$ cat config.mk
export PLATFORM = ihp-sg13g2
export DESIGN_NAME = hazard_scoreboard
export DESIGN_NICKNAME = d
export VERILOG_FILES = /design/src/rtl/hazard_scoreboard.sv
export SDC_FILE = /design/constraint.sdc
export NUM_CORES = 1
export LEC_CHECK = 0
export BUFFER_PORTS_ARGS = -buffer_cell sg13g2_buf_4
export CORE_MARGIN = 22
export CORE_UTILIZATION = 45
export DETAILED_ROUTE_END_ITERATION = 8
export PLACE_DENSITY = 0.79
export SETUP_SLACK_MARGIN = 0.05
export SLEW_MARGIN = 20
export SYNTH_ARGS = -nofsm -noshare
export SYNTH_HDL_FRONTEND = slang
export SYNTH_SLANG_ARGS = --single-unit
$ cat constraint.sdc
create_clock -name clk -period 1.8 [get_ports clk]
set_clock_uncertainty 0.2 [all_clocks]
set_input_delay 0.18 -clock clk [delete_from_list [all_inputs] [get_ports clk]]
set_output_delay 0.18 -clock clk [all_outputs]
set_load 0.02 [all_outputs]
$ cat src/rtl/hazard_scoreboard.sv
// ---------------------------------------------------------------------------
// hazard_scoreboard
//
// Hazard unit for the 5-stage pipeline with variable-latency producers.
// A per-register countdown holds the number of cycles until each pending
// result becomes forwardable. A Decode consumer stalls while its source still
// needs two or more cycles. A 3-deep pipe of in-flight PC writes produces
// fetch stall and flush. Saturating counters record stall and flush cycles.
//
// Ports:
//   clk, reset              clock, synchronous active-high reset
//   ValidD                  Decode holds a real instruction
//   RA1D/RA2D, Use1D/Use2D  Decode source registers and their read enables
//   WA3D, RegWriteD, LatD   Decode destination, write enable, producer latency
//   PCSrcD                  Decode instruction writes the PC
//   BranchTakenE            branch in Execute resolved taken
//   Match_*E_*, RegWrite*   Execute-source matches for forwarding
//   ForwardAE/ForwardBE     operand selects: 10 Memory, 01 Writeback, 00 RF
//   StallF/StallD           hold PC / hold the Fetch/Decode register
//   FlushD/FlushE           clear Fetch/Decode / Decode/Execute registers
//   Busy                    per-register pending-write flags
//   StallCount/FlushCount   saturating event counters
// ---------------------------------------------------------------------------
module hazard_scoreboard #(
    parameter int NREGS   = 16,
    parameter int ADDR_W  = 4,
    parameter int MAX_LAT = 4,
    parameter int PC_REG  = 15,
    parameter int CNT_W   = 32,
    localparam int LAT_W  = $clog2(MAX_LAT + 1)
) (
    input  logic              clk,
    input  logic              reset,
    input  logic              ValidD,
    input  logic [ADDR_W-1:0] RA1D,
    input  logic [ADDR_W-1:0] RA2D,
    input  logic              Use1D,
    input  logic              Use2D,
    input  logic [ADDR_W-1:0] WA3D,
    input  logic              RegWriteD,
    input  logic [LAT_W-1:0]  LatD,
    input  logic              PCSrcD,
    input  logic              BranchTakenE,
    input  logic              Match_1E_M,
    input  logic              Match_1E_W,
    input  logic              Match_2E_M,
    input  logic              Match_2E_W,
    input  logic              RegWriteM,
    input  logic              RegWriteW,
    output logic [1:0]        ForwardAE,
    output logic [1:0]        ForwardBE,
    output logic              StallF,
    output logic              StallD,
    output logic              FlushD,
    output logic              FlushE,
    output logic [NREGS-1:0]  Busy,
    output logic [CNT_W-1:0]  StallCount,
    output logic [CNT_W-1:0]  FlushCount
);

    localparam int ASPACE = 2 ** ADDR_W;

    logic [LAT_W-1:0]  r_cnt [NREGS];
    logic [2:0]        r_pcw;
    logic [CNT_W-1:0]  r_stall_count;
    logic [CNT_W-1:0]  r_flush_count;

    // Per-address "needs >= 2 more cycles" flags, padded to the full address
    // space so any source address can index it; unused addresses read as 0.
    logic [ASPACE-1:0] w_late;
    logic              w_haz1;
    logic              w_haz2;
    logic              w_ldstall;
    logic              w_issue;
    logic              w_pcpend;
    logic [LAT_W-1:0]  w_lat;

    genvar gi;
    generate
        for (gi = 0; gi < ASPACE; gi++) begin : g_late
            if (gi < NREGS) begin : g_real
                assign w_late[gi] = (r_cnt[gi] > LAT_W'(1));
            end else begin : g_pad
                assign w_late[gi] = 1'b0;
            end
        end
    endgenerate

    assign w_haz1    = Use1D & ValidD & (RA1D != ADDR_W'(PC_REG)) & w_late[RA1D];
    assign w_haz2    = Use2D & ValidD & (RA2D != ADDR_W'(PC_REG)) & w_late[RA2D];
    assign w_ldstall = w_haz1 | w_haz2;
    assign w_issue   = ValidD & ~w_ldstall & ~BranchTakenE;

    // Latency 0 behaves as a single-cycle producer; oversized values clamp.
    always_comb begin
        w_lat = LatD;
        if (LatD == '0) begin
            w_lat = LAT_W'(1);
        end else if (LatD > LAT_W'(MAX_LAT)) begin
            w_lat = LAT_W'(MAX_LAT);
        end
    end

    // Scoreboard: a fresh issue overrides the decrement of the same entry.
    generate
        for (gi = 0; gi < NREGS; gi++) begin : g_cnt
            always_ff @(posedge clk) begin
                if (reset) begin
                    r_cnt[gi] <= '0;
                end else if (w_issue & RegWriteD & (WA3D == ADDR_W'(gi))) begin
                    r_cnt[gi] <= w_lat;
                end else if (r_cnt[gi] != '0) begin
                    r_cnt[gi] <= r_cnt[gi] - LAT_W'(1);
                end
            end
            assign Busy[gi] = (r_cnt[gi] != '0);
        end
    endgenerate

    // PC-write pipe; a branch kill is already folded into w_issue.
    always_ff @(posedge clk) begin
        if (reset) begin
            r_pcw <= '0;
        end else begin
            r_pcw <= {r_pcw[1:0], w_issue & PCSrcD};
        end
    end

    assign w_pcpend = (ValidD & PCSrcD) | r_pcw[0] | r_pcw[1];
    assign StallF   = w_ldstall | w_pcpend;
    assign StallD   = w_ldstall;
    assign FlushD   = w_pcpend | r_pcw[2] | BranchTakenE;
    assign FlushE   = w_ldstall | BranchTakenE;

    // Forwarding: Memory stage has priority over Writeback.
    always_comb begin
        ForwardAE = 2'b00;
        if (Match_1E_M & RegWriteM) begin
            ForwardAE = 2'b10;
        end else if (Match_1E_W & RegWriteW) begin
            ForwardAE = 2'b01;
        end
        ForwardBE = 2'b00;
        if (Match_2E_M & RegWriteM) begin
            ForwardBE = 2'b10;
        end else if (Match_2E_W & RegWriteW) begin
            ForwardBE = 2'b01;
        end
    end

    // Saturating performance counters.
    always_ff @(posedge clk) begin
        if (reset) begin
            r_stall_count <= '0;
            r_flush_count <= '0;
        end else begin
            if (StallD && (r_stall_count != {CNT_W{1'b1}})) begin
                r_stall_count <= r_stall_count + CNT_W'(1);
            end
            if (FlushE && (r_flush_count != {CNT_W{1'b1}})) begin
                r_flush_count <= r_flush_count + CNT_W'(1);
            end
        end
    end

    assign StallCount = r_stall_count;
    assign FlushCount = r_flush_count;

endmodule

* Word level (Yosys, flattened, before mapping) *
Memories as Yosys holds them, arrays and structs flattened.
Cells that the tools add are included.

word-level totals
  flip-flop bits (word level) = 67
  latch bits = 0
  bits in writable memories = 48
  bits in read-only memories = 0
  bits of input ports = 29
  output and inout port bits = 88
  logic and storage cells = 308
  memories = 1

memory list
  name   depth  width  read ports  clocked after memory_dff  write ports  line  text
  r_cnt  16     3      16          0                         16           63    logic [LAT_W-1:0] r_cnt [NREGS];

cells by class
  $add $sub $neg = 18
  multiply operators = 0
  div/mod/pow operators = 0
  magnitude comparators = 19
  eq/ne operators = 19
  shifts and indexed selects = 0
  multiplexer cells = 156
  bitwise gates (word level) = 72
  reductions and logical operators = 20

operators with widths
  operator               number
  $mux 1                 118
  $mux 3                 34
  $add 32x1->32 const B  2
  $ne 32x32->1 const B   2
  $gt 3x1->1 const B     16
  $reduce_bool 3->1      16
  $sub 3x1->3 const B    16
  $or 1x1->1             39
  $eq 4x4->1 const B     8
  $and 1x1->1            31
  $eq 4x3->1 const B     4
  $lt 4x5->1 const B     2
  $bmux 1 s4             2
  $eq 4x2->1 const B     2
  $ne 4x4->1 const B     2
  $eq 4x1->1 const B     1
  $logic_not 4->1        1
  $mux 2                 2
  $gt 3x3->1 const B     1
  $logic_not 3->1        1
  $logic_and 1x1->1      2
  $not 1->1              2

* Depth between registers and ports, before layout *
Gate-level depths: netlist of run 1.

  depth after elaboration = 15
  gate-level depth with buffers = 12
  gate-level depth less buffers = 8

* Worst setup path before layout of run 1 *
Ideal clock, no wire load.

  path kind = reg2reg
  start = reg r_stall_count[7], in the netlist StallCount[7]
  end = reg r_stall_count[29], in the netlist StallCount[29]
  setup time = 0.122 ns
  data arrival time = 1.605 ns
  required time = 1.478 ns
  slack = -0.127 ns
  cell stages (with the launch flop) = 10
  path buffers = 2
  clock period less this slack = 1.927 ns
  path through = dfrbpq_1 -> and4_2 -> nand4_1 -> nor4_2 -> nor2b_1 -> a22oi_1 -> buf_4 -> buf_16 -> nor4_2 -> mux2_1

on the way
  longest elaborated chain between the ends = 2
  elaborated cells on any way between the ends = 3
  those cells by class = add/sub: 1; eq/ne: 1; reduce/logical: 1

ends and longest elaborated chain
  what                                                   line  text
  from (decl)                                            65    logic [CNT_W-1:0] r_stall_count;
  from (signal assigned)                                 158   r_stall_count <= r_stall_count + CNT_W'(1);
  branches (longest 2 deep; another with $add 32x1->32)  n/a

Parallel ways; which one is timed is not known.
A chain may end at the register's enable or synchronous reset.

==> flow_summary_export.csv, run 1 <==
group,metric,value,unit
clocking,cts_buffer_depth,3,
timing,finalHoldViolCount,0,
drt,wl_per_cell,25.4,µm
global_routing,grt_pass1_vias,6816,
final_layout,postLayoutCellArea,18400,µm²
synthesis,yosysSeqAreaShare,45.4,%
setup_path,crit_type,"reg -> out",
final_layout,final_nets,1226,
flow_run,drv_cap,0,
setup_path,crit-reg2reg-launch,"r_cnt[0][10]$_DFFE_PP_",
placed_design,hpwl,21300,µm
global_routing,grt.overflow.total,0,
synthesis,yosysWarnings,1,
floorplan,die_w,210,µm
setup_path,cp.arrival,1550,ps
global_routing,grt_first_pass_wirelength,46000,µm
setup_path,start_kind,"flop",
placed_design,port_buffers,116,
drt,vias,7090,
drt,drt-total-wl,30600,µm
setup_path,critPathLaunch,"r_cnt[0][10]$_DFFE_PP_",
timing,rsz0062_at_grt,"true",
setup_path,crit_fanout,3,
final_layout,drive_gt1_share,24.4,%
synthesis,ys_types,37,
min_path,holdPathStages,4,
synthesis,ys_top_cells_by_area,"dfrbpq_1, mux2_1, a21oi_1",
timing,setup_ws,-130,ps
placed_design,place_inst,1101,
clocking,cts_buffers,49,
drt,first_iter_violations,488,
setup_path,end_kind,"output pin",
synthesis,ys_ff_latch,115,
outcome,status,"finished, violations left",
timing,max-slew-margin-rel,91.0,%
final_layout,layoutNonFillerInstCount,1208,
synthesis,synth_cells,779,
setup_path,crit_required,1420,ps
timing,tightestPinTransition,226,ps
min_path,hold_path_class,"in -> reg",
clocking,cts-root-buf,"buf_8",
timing,slew_viol_final,0,
drt,ant_nets,0,
floorplan,io_pins,117,
timing,setup_viol,67,
global_routing,grt_max_degree,17,
drt,viasPerCell,5.87,
synthesis,syn_avg_cell_area,15.9,µm²
timing,fmax,518,MHz
placed_design,postPlaceCellArea,15600,µm²
synthesis,synth_common_cells,"dfrbpq_1, a21oi_1, nor2_1",
floorplan,die_y,210,µm
pwr,peakVddDrop,0.0100,V
timing,drv_fanout,1,
final_layout,antennaDiodeCount,0,
timing,period_minus_slack,1930,ps
floorplan,core,26900,µm²
final_layout,multi_input_area,6250,µm²
final_layout,syn_to_final_growth,48.3,%
clocking,clk_latency,370,ps
floorplan,die-area,44100,µm²
synthesis,ys.flop_type,"dfrbpq_1",
clocking,cts.sinks,115,
synthesis,synth_top_area_share,45.4,%
setup_path,endpoint,"FlushE",
clocking,cts_tree,"done",
setup_path,timing.rr.end,"r_cnt[1][2]$_SDFFCE_PN0P_",
floorplan,placement_rows,43,
placed_design,routabilityCongestion,0.551,
clocking,path_clk_slew,20,ps
pwr,p_per_area,413,nW/µm²
synthesis,synthesis.area,12400,µm²
floorplan,start_util,46.1,%
drt,drc_errors,0,
synthesis,post-synth-top-count-cell,"dfrbpq_1",
clocking,htreeDepth,5,
outcome,violations,"fanout limit, setup timing",
pwr,leakage,0.698,µW
global_routing,antenna_found_initial,0,
final_layout,nFillCells,1200,
drt,drt-pass1-iter-count,4,
timing,period_share,107,%
final_layout,regArea,5670,µm²
setup_path,r2r_cells,12,
global_routing,gr-usage-all-layers,8.96,%
setup_path,regToRegSetupSlack,-90,ps
floorplan,tapCellCount,0,
synthesis,yosys.area.top_type,"dfrbpq_1",
## state kept, by name (all words and copies together), names as in the netlist
name        count
FlushCount     32
StallCount     32
r_cnt          48
r_pcw           3
## worst max-delay path, stage by stage, from the launching register on
cell and delay (ps):
dfrbpq_2 190, nor2_2 110, mux4_1 190, a21o_1 100
nand3_1 140, buf_2 120, a21oi_2 80, buf_8 90
inv_8 30, buf_16 70, buf_16 70
## cells by family (layout without fill, tap and decap cells)
logic type	count (synthesis)	after routing	share of synthesized area [%]
and+or+nand+nor	372	372	28.4
buffers and inverters	100	415	6.04
muxes	67	67	10.6
xor gates and xnor gates	2	2	0.234
other	1	115	0.0585
DFF	115	115	45.4
AOI/OAI and AO/OA	122	122	9.31
## cells in the final DEF, fill, tap and decap left out, drive strengths merged
cell,n
buf,345
tiehi,115
dfrbpq,115
a21oi,66
nor2,64
inv,63
mux2,62
nand2,59
o21ai,45
nor3,45
nand4,35
or3,31
nand3,29
nor2b,25
nand2b,19
and2,18
and4,10
or2,9
nor4,9
and3,7
dlygate4sd3,7
a221oi,6
or4,6
nand3b,6
mux4,5
a22oi,4
xnor2,2
a21o,1
## final cells by class
class                   count  area share, %
flip-flops and latches    115           30.8
clock buffers              49           8.17
clock inverters            13          0.384
inverters                  50           1.59
repair buffers            303           20.5
multi-input cells         563           34.0
tie cells                 115           4.53
## timing repair
item / 4_1_cts / 5_1_grt
gates resized for setup: 70 / 63
endpoints found under the hold margin: 11 / 0
setup endpoints to repair: 108 / 115
pin swaps: 19 / 37
hold buffers: 7 / 0
setup buffers: 24 / 22
## worst min-delay path by stage
stage,start,to
2_1_floorplan,r_pcw[1]$_SDFF_PP0_,r_pcw[2]$_SDFF_PP0_
3_3_place_gp,r_pcw[1]$_SDFF_PP0_,r_pcw[2]$_SDFF_PP0_
3_5_place_dp,r_pcw[1]$_SDFF_PP0_,r_pcw[2]$_SDFF_PP0_
4_1_cts,WA3D[3],r_cnt[0][22]$_DFFE_PP_
5_1_grt,WA3D[0],r_cnt[0][1]$_DFFE_PP_
6_report,WA3D[0],r_cnt[0][2]$_DFFE_PP_
## metrics by stage
stage | hold WS [ps] | total power [µW] | setup TNS [ps] | util, % | setup slack, ps
finish | 59.4 | 7610 | -2870 | 68.4 | -130
global route | 45.7 | 7800 | -8110 | 68.4 | -213
CTS | 37.4 | 7560 | -567 | 66.4 | -136
detailed placement | 74.0 | 3790 | -2780 | 58.1 | -85.5
global placement | 71.1 | 3790 | -437 | 58.0 | -27.1
floorplan | 57.6 | 3670 | -121 | - | -51.6
## power breakdown
part           internal (µW)  switching (µW)  total, µW
clock network           2650            1080       3730
logic                    192             199        391
registers               3480            3.72       3480
## per-layer routing
metal	wire [µm]	global-route usage [%]	vias to the layer above
Metal1	-	-	3578
Metal5	0	0	-
Metal4	1470	0.390	0
Metal2	17000	23.8	3248
Metal3	12200	12.9	264
No activity file was read; power rests on OpenSTA's default activity.
==> run 2: changes to the inputs <==
- PLACE_DENSITY: 0.79 -> 0.76
- clock period: 1.8 -> 2.4 ns (I/O delays scaled with it)
==> run 2 against run 1 <==
Net effect:
- final area shrank 10%
- global-route usage decreased by 0.80 points
- critical path depth down 2
- critical path type unchanged
- combinational power down 47%
- largest cell class unchanged
- the run ends with fanout limit unresolved
- sequential power is 25% lower
- sequential share of layout area up 3.3 points
- via count fell by 12%
- largest power group unchanged
- setup slack gained 310 ps
- non-clock buffer count shrank 128
- highest routed layer unchanged
- core utilization down 7.0 points
- routed wire length down 13%
==> flow_summary_export.csv, run 2 (same netlist as run 1, synthesis figures left out) <==
group,metric,value,unit
drt,wl_metal4,753,µm
global_routing,gr-usage-all-layers,8.16,%
setup_path,crit_fanout,8,
timing,max-slew-margin-rel,74.5,%
setup_path,crit_slowest_cell,"mux4_1",
drt,route.metal3.wl,11300,µm
placed_design,pre_cts_ws,279,ps
pwr,peakVddDrop,0.00600,V
clocking,clk_latency,380,ps
setup_path,crit_type,"reg -> out",
placed_design,port_buffers,116,
timing,slew_viol_final,0,
placed_design,routabilityCongestion,0.542,
setup_path,cp_cell_sequence,"nor2_1 -> mux4_1 -> a221oi_1 -> or3_1 -> a21oi_2 -> buf_2 -> inv_1 -> buf_4",
timing,finalHoldViolCount,0,
drt,drc_errors,0,
clocking,cts_buffer_depth,3,
setup_path,timing.rr.end,"StallCount[25]$_SDFFE_PP0P_",
floorplan,placement_rows,43,
floorplan,start_util,46.1,%
global_routing,antenna_found_initial,0,
timing,period_minus_slack,2210,ps
final_layout,nFillCells,1387,
drt,drt-total-wl,26700,µm
final_layout,largest-register,"r_cnt",
global_routing,grt_max_degree,17,
timing,tightestPinTransition,640,ps
setup_path,cp_top_family,"buffers and inverters",
drt,vias,6241,
setup_path,crit-reg2reg-launch,"StallCount[7]$_SDFFE_PP0P_",
final_layout,antennaDiodeCount,0,
floorplan,core,26900,µm²
global_routing,grt_first_pass_wirelength,41900,µm
min_path,hp-start,"r_pcw[1]$_SDFF_PP0_",
setup_path,regToRegSetupSlack,280,ps
drt,drt-pass1-iter-count,4,
drt,first_iter_violations,351,
floorplan,die_w,210,µm
min_path,holdPathStages,1,
clocking,cts.sinks,115,
pwr,leakage,0.764,µW
setup_path,slowest_delay,210,ps
final_layout,final_nets,1098,
setup_path,end_kind,"output pin",
drt,viasPerCell,5.78,
timing,drv_fanout,1,
outcome,violations,"fanout limit",
final_layout,syn_to_final_growth,33.2,%
clocking,cts_buffers,49,
flow_run,drv_cap,0,
outcome,status,"finished, violations left",
setup_path,cp.arrival,1770,ps
final_layout,final_cell_mix,"buf_4, dfrbpq_1, tiehi, a21oi_1, mux2_1",
min_path,hold_path_class,"reg -> reg",
setup_path,start_kind,"flop",
drt,ant_nets,0,
timing,fmax,452,MHz
placed_design,hpwl,20700,µm
clocking,cts-root-buf,"buf_8",
clocking,htreeDepth,5,
setup_path,crit_buf_inv,3,
final_layout,largest_reg_flops,48,
global_routing,grt_pass1_vias,6285,
setup_path,r2r_cells,9,
global_routing,grt.overflow.total,0,
floorplan,die-area,44100,µm²
clocking,path_clk_slew,20,ps
min_path,whs_endpoint,"r_pcw[2]$_SDFF_PP0_",
final_layout,final_common_cell,"buf_4",
timing,rsz0062_at_grt,"true",
timing,period_share,92.3,%
floorplan,die_y,210,µm
timing,setup_viol,0,
clocking,cts_tree,"done",
setup_path,crit_required,1960,ps
pwr,p_per_area,338,nW/µm²
final_layout,drive_gt1_share,17.1,%
floorplan,io_pins,117,
drt,wl_metal2,14700,µm
floorplan,tapCellCount,0,
drt,wl_per_cell,24.7,µm
timing,tns,0,ps
timing,setup_ws,185,ps
-- run 2: power breakdown --
part	internal (µW)	switching [µW]	total, µW
Clock	1990	783	2770
Sequential	2610	5.08	2610
Combinational	80.7	125	206
-- run 2: final cells by class --
cell class | count | area (µm²) | area share, %
multi-input cells | 563 | 6030 | 36.5
flip-flops and latches | 115 | 5630 | 34.1
repair buffers | 175 | 2180 | 13.2
clock buffers | 49 | 1500 | 9.10
tie cells | 115 | 835 | 5.05
inverters | 50 | 276 | 1.67
clock inverters | 13 | 70.8 | 0.428
-- run 2: metrics by stage --
step | cell area, µm² | instances | hold slack, ps | power, µW | util [%]
floorplan | 13200 | 893 | 57.6 | 2750 | -
global placement | 14900 | 1011 | 62.2 | 2830 | 55.2
detailed placement | 14900 | 1011 | 64.9 | 2830 | 55.2
CTS | 16500 | 1077 | 70.6 | 5610 | 61.3
global route | 16500 | 1080 | 44.9 | 5760 | 61.4
finish | 16500 | 1080 | 70.8 | 5590 | 61.4
-- run 2: how the worst max path moves through the flow --
stage                                    start  cells past startpoint  slack [ps]                          end
floorplan           StallCount[7]$_SDFFE_PP0P_                      9         470  StallCount[29]$_SDFFE_PP0P_
global placement                       RA2D[2]                      9         290        r_cnt[0][3]$_DFFE_PP_
detailed placement                     RA2D[2]                      9         280        r_cnt[0][4]$_DFFE_PP_
CTS                     r_cnt[0][22]$_DFFE_PP_                      8          60                       StallD
global route            r_cnt[0][23]$_DFFE_PP_                      8          50                       StallD
finish               r_cnt[1][1]$_SDFFCE_PN0P_                      8         190                       StallD
-- run 2: routing by layer --
layer	GRT usage (%)	part of all wire, %
Metal5	0	0
Metal2	20.9	55
Metal3	12.4	42
Metal4	0.360	2.8
-- run 2: repair_timing --
| action | 4_1_cts | 5_1_grt |
|---|---|---|
| setup buffers | 0 | 3 |
| resized for setup | 0 | 5 |
| hold endpoints to repair | 6 | 0 |
| hold buffers | 4 | 0 |
| setup endpoints to repair | 0 | 4 |
==> run 3: changes to the inputs <==
- CORE_UTILIZATION: 45 -> 60
- PLACE_DENSITY: 0.76 -> 0.95
==> run 3 against run 2 <==
Net effect:
- the flow still finishes with violations (fanout limit)
- critical endpoint is now StallCount[7]$_SDFFE_PP0P_
- first-iteration DRC count increased by 140%
- die area decreased by 20%
- critical path type is now reg -> reg
- clock power increased by 2%
- fmax decreased by 2.4%
==> flow_summary_export.csv, run 3 (same netlist as run 1, synthesis figures left out) <==
group,metric,value,unit
floorplan,io_pins,117,
pwr,clockPowerShare,50.0,%
timing,setup_viol,0,
floorplan,die_w,188,µm
floorplan,die-area,35300,µm²
clocking,path_clk_slew,30,ps
pwr,p_total,5660,µW
flow_run,drv_cap,0,
final_layout,syn_to_final_growth,33.0,%
global_routing,grt_max_degree,17,
timing,period_share,94.6,%
min_path,hold_path_class,"in -> reg",
floorplan,tapCellCount,0,
outcome,status,"finished, violations left",
global_routing,grt_pass1_vias,6831,
drt,route.metal3.wl,12500,µm
timing,period_minus_slack,2270,ps
final_layout,final_nets,1099,
placed_design,routabilityCongestion,0.564,
final_layout,multi_input_area,6030,µm²
pwr,leakage,0.379,µW
setup_path,cp_cell_sequence,"and4_2 -> nand4_1 -> nor4_2 -> buf_1 -> a221oi_1 -> a22oi_1 -> buf_1 -> o21ai_1 -> a21oi_1",
timing,drv_fanout,1,
pwr,sw_frac_of_total,17.4,%
floorplan,start_util,61.8,%
timing,slew_viol_final,0,
pwr,seqPwrFrac,46.2,%
drt,viasPerCell,6.78,
pwr,p_int,4680,µW
setup_path,end_kind,"flop",
timing,setup_ws,130,ps
final_layout,final_common_cell,"buf_4",
setup_path,crit_buf_inv,2,
timing,tightestPinTransition,530,ps
timing,tns,0,ps
final_layout,nFillCells,649,
setup_path,timing.rr.end,"StallCount[7]$_SDFFE_PP0P_",
placed_design,pre_cts_ws,216,ps
setup_path,cp_top_family,"simple AND/OR/NAND/NOR gates",
setup_path,regToRegSetupSlack,130,ps
setup_path,crit_type,"reg -> reg",
placed_design,port_buffers,116,
setup_path,critPathLaunch,"StallCount[7]$_SDFFE_PP0P_",
drt,vias,7334,
final_layout,drive_gt1_share,16.4,%
clocking,cts_buffers,49,
drt,drt-pass1-iter-count,5,
final_layout,largest_reg_flops,48,
setup_path,crit_slowest_cell,"nand4_1",
floorplan,placement_rows,37,
pwr,switchingPower,984,µW
setup_path,crit_fanout,7,
clocking,cts-root-buf,"buf_8",
setup_path,cp.arrival,2300,ps
drt,wl_metal4,3830,µm
drt,drt-total-wl,34000,µm
timing,max-slew-margin-rel,78.9,%
pwr,peakVddDrop,0.00465,V
timing,finalHoldViolCount,0,
floorplan,core,20100,µm²
final_layout,layoutNonFillerInstCount,1081,
setup_path,crit-reg2reg-launch,"StallCount[7]$_SDFFE_PP0P_",
drt,first_iter_violations,831,
final_layout,regArea,5630,µm²
drt,wl_metal2,17600,µm
drt,ant_nets,0,
global_routing,antenna_found_initial,0,
floorplan,die_y,188,µm
pwr,p_per_area,343,nW/µm²
clocking,cts_tree,"done",
setup_path,cp_common_cell,"buf_1",
global_routing,grt.overflow.total,0,
drt,wl_per_cell,31.5,µm
timing,fmax,441,MHz
final_layout,largest-register,"r_cnt",
final_layout,final_cell_mix,"buf_4, dfrbpq_1, tiehi, nor2_1, a21oi_1",
clocking,cts.sinks,115,
clocking,cts_buffer_depth,3,
global_routing,grt_first_pass_wirelength,51000,µm
drt,drc_errors,0,
outcome,violations,"fanout limit",
global_routing,gr-usage-all-layers,12.7,%
setup_path,start_kind,"flop",
placed_design,hpwl,21000,µm
final_layout,antennaDiodeCount,0,
timing,rsz0062_at_grt,"false",
pwr,power_frac_comb,3.9,%
clocking,clk_latency,370,ps
setup_path,r2r_cells,9,
setup_path,crit_required,2430,ps
placed_design,place_inst,1013,
setup_path,slowest_delay,260,ps
clocking,htreeDepth,5,
setup_path,path_depth,9,
setup_path,endpoint,"StallCount[7]$_SDFFE_PP0P_",
-- run 3: metal layers --
layer   share of wire [%]  global-route usage, %
Metal2                 52                   35.7
Metal3                 37                   15.8
Metal4                 11                   1.68
Metal5               0.24                      0
-- run 3: final cells by class --
cell class                      count  share of cell area (%)
Multi-Input combinational cell    563                    36.5
Sequential cell                   115                    34.1
Timing Repair Buffer              176                    13.1
Clock buffer                       49                    9.12
Tie cell                          115                    5.06
Inverter                           50                    1.66
Clock inverter                     13                   0.429
-- run 3: through the flow --
step,hold WS (ps),cell area (µm²),util [%]
6_report,26.2,16500,82.2
4_1_cts,13.8,16500,82.1
2_1_floorplan,57.6,13200,-
3_5_place_dp,85.3,14800,73.9
5_1_grt,14.1,16500,82.2
3_3_place_gp,72.7,14800,73.9
-- run 3: repair_timing --
item,CTS,global route
setup buffers,1,2
pin swaps,1,1
gates resized for setup,1,0
hold buffers,3,0
setup endpoints to repair,4,16
hold endpoints to repair,4,0
-- run 3: how the worst min path moves through the flow --
stage	startpoint	end	slack [ps]	cells after the start
2_1_floorplan	r_pcw[1]$_SDFF_PP0_	r_pcw[2]$_SDFF_PP0_	60	1
3_3_place_gp	r_pcw[1]$_SDFF_PP0_	r_pcw[2]$_SDFF_PP0_	70	1
3_5_place_dp	r_pcw[1]$_SDFF_PP0_	r_pcw[2]$_SDFF_PP0_	90	1
4_1_cts	reset	StallCount[23]$_SDFFE_PP0P_	10	3
5_1_grt	reset	StallCount[31]$_SDFFE_PP0P_	10	3
6_report	reset	StallCount[31]$_SDFFE_PP0P_	30	3
-- run 3: worst register-to-register path: cells and delay by family, from the launching register on --
family                 cells  stage delay (ps)
flip-flops                 1              240
AND/OR/NAND/NOR            3              740
AO/OA/AOI/OAI              4              550
buffers and inverters      2              400
-- run 3: power groups by stage --
stage / clock network (µW) / logic [µW] / registers [µW]
5_1_grt: 2930 / 235 / 2610
3_3_place_gp: 0 / 189 / 2630
6_report: 2830 / 219 / 2610
3_5_place_dp: 0 / 192 / 2630
2_1_floorplan: 0 / 115 / 2630
4_1_cts: 2820 / 204 / 2610
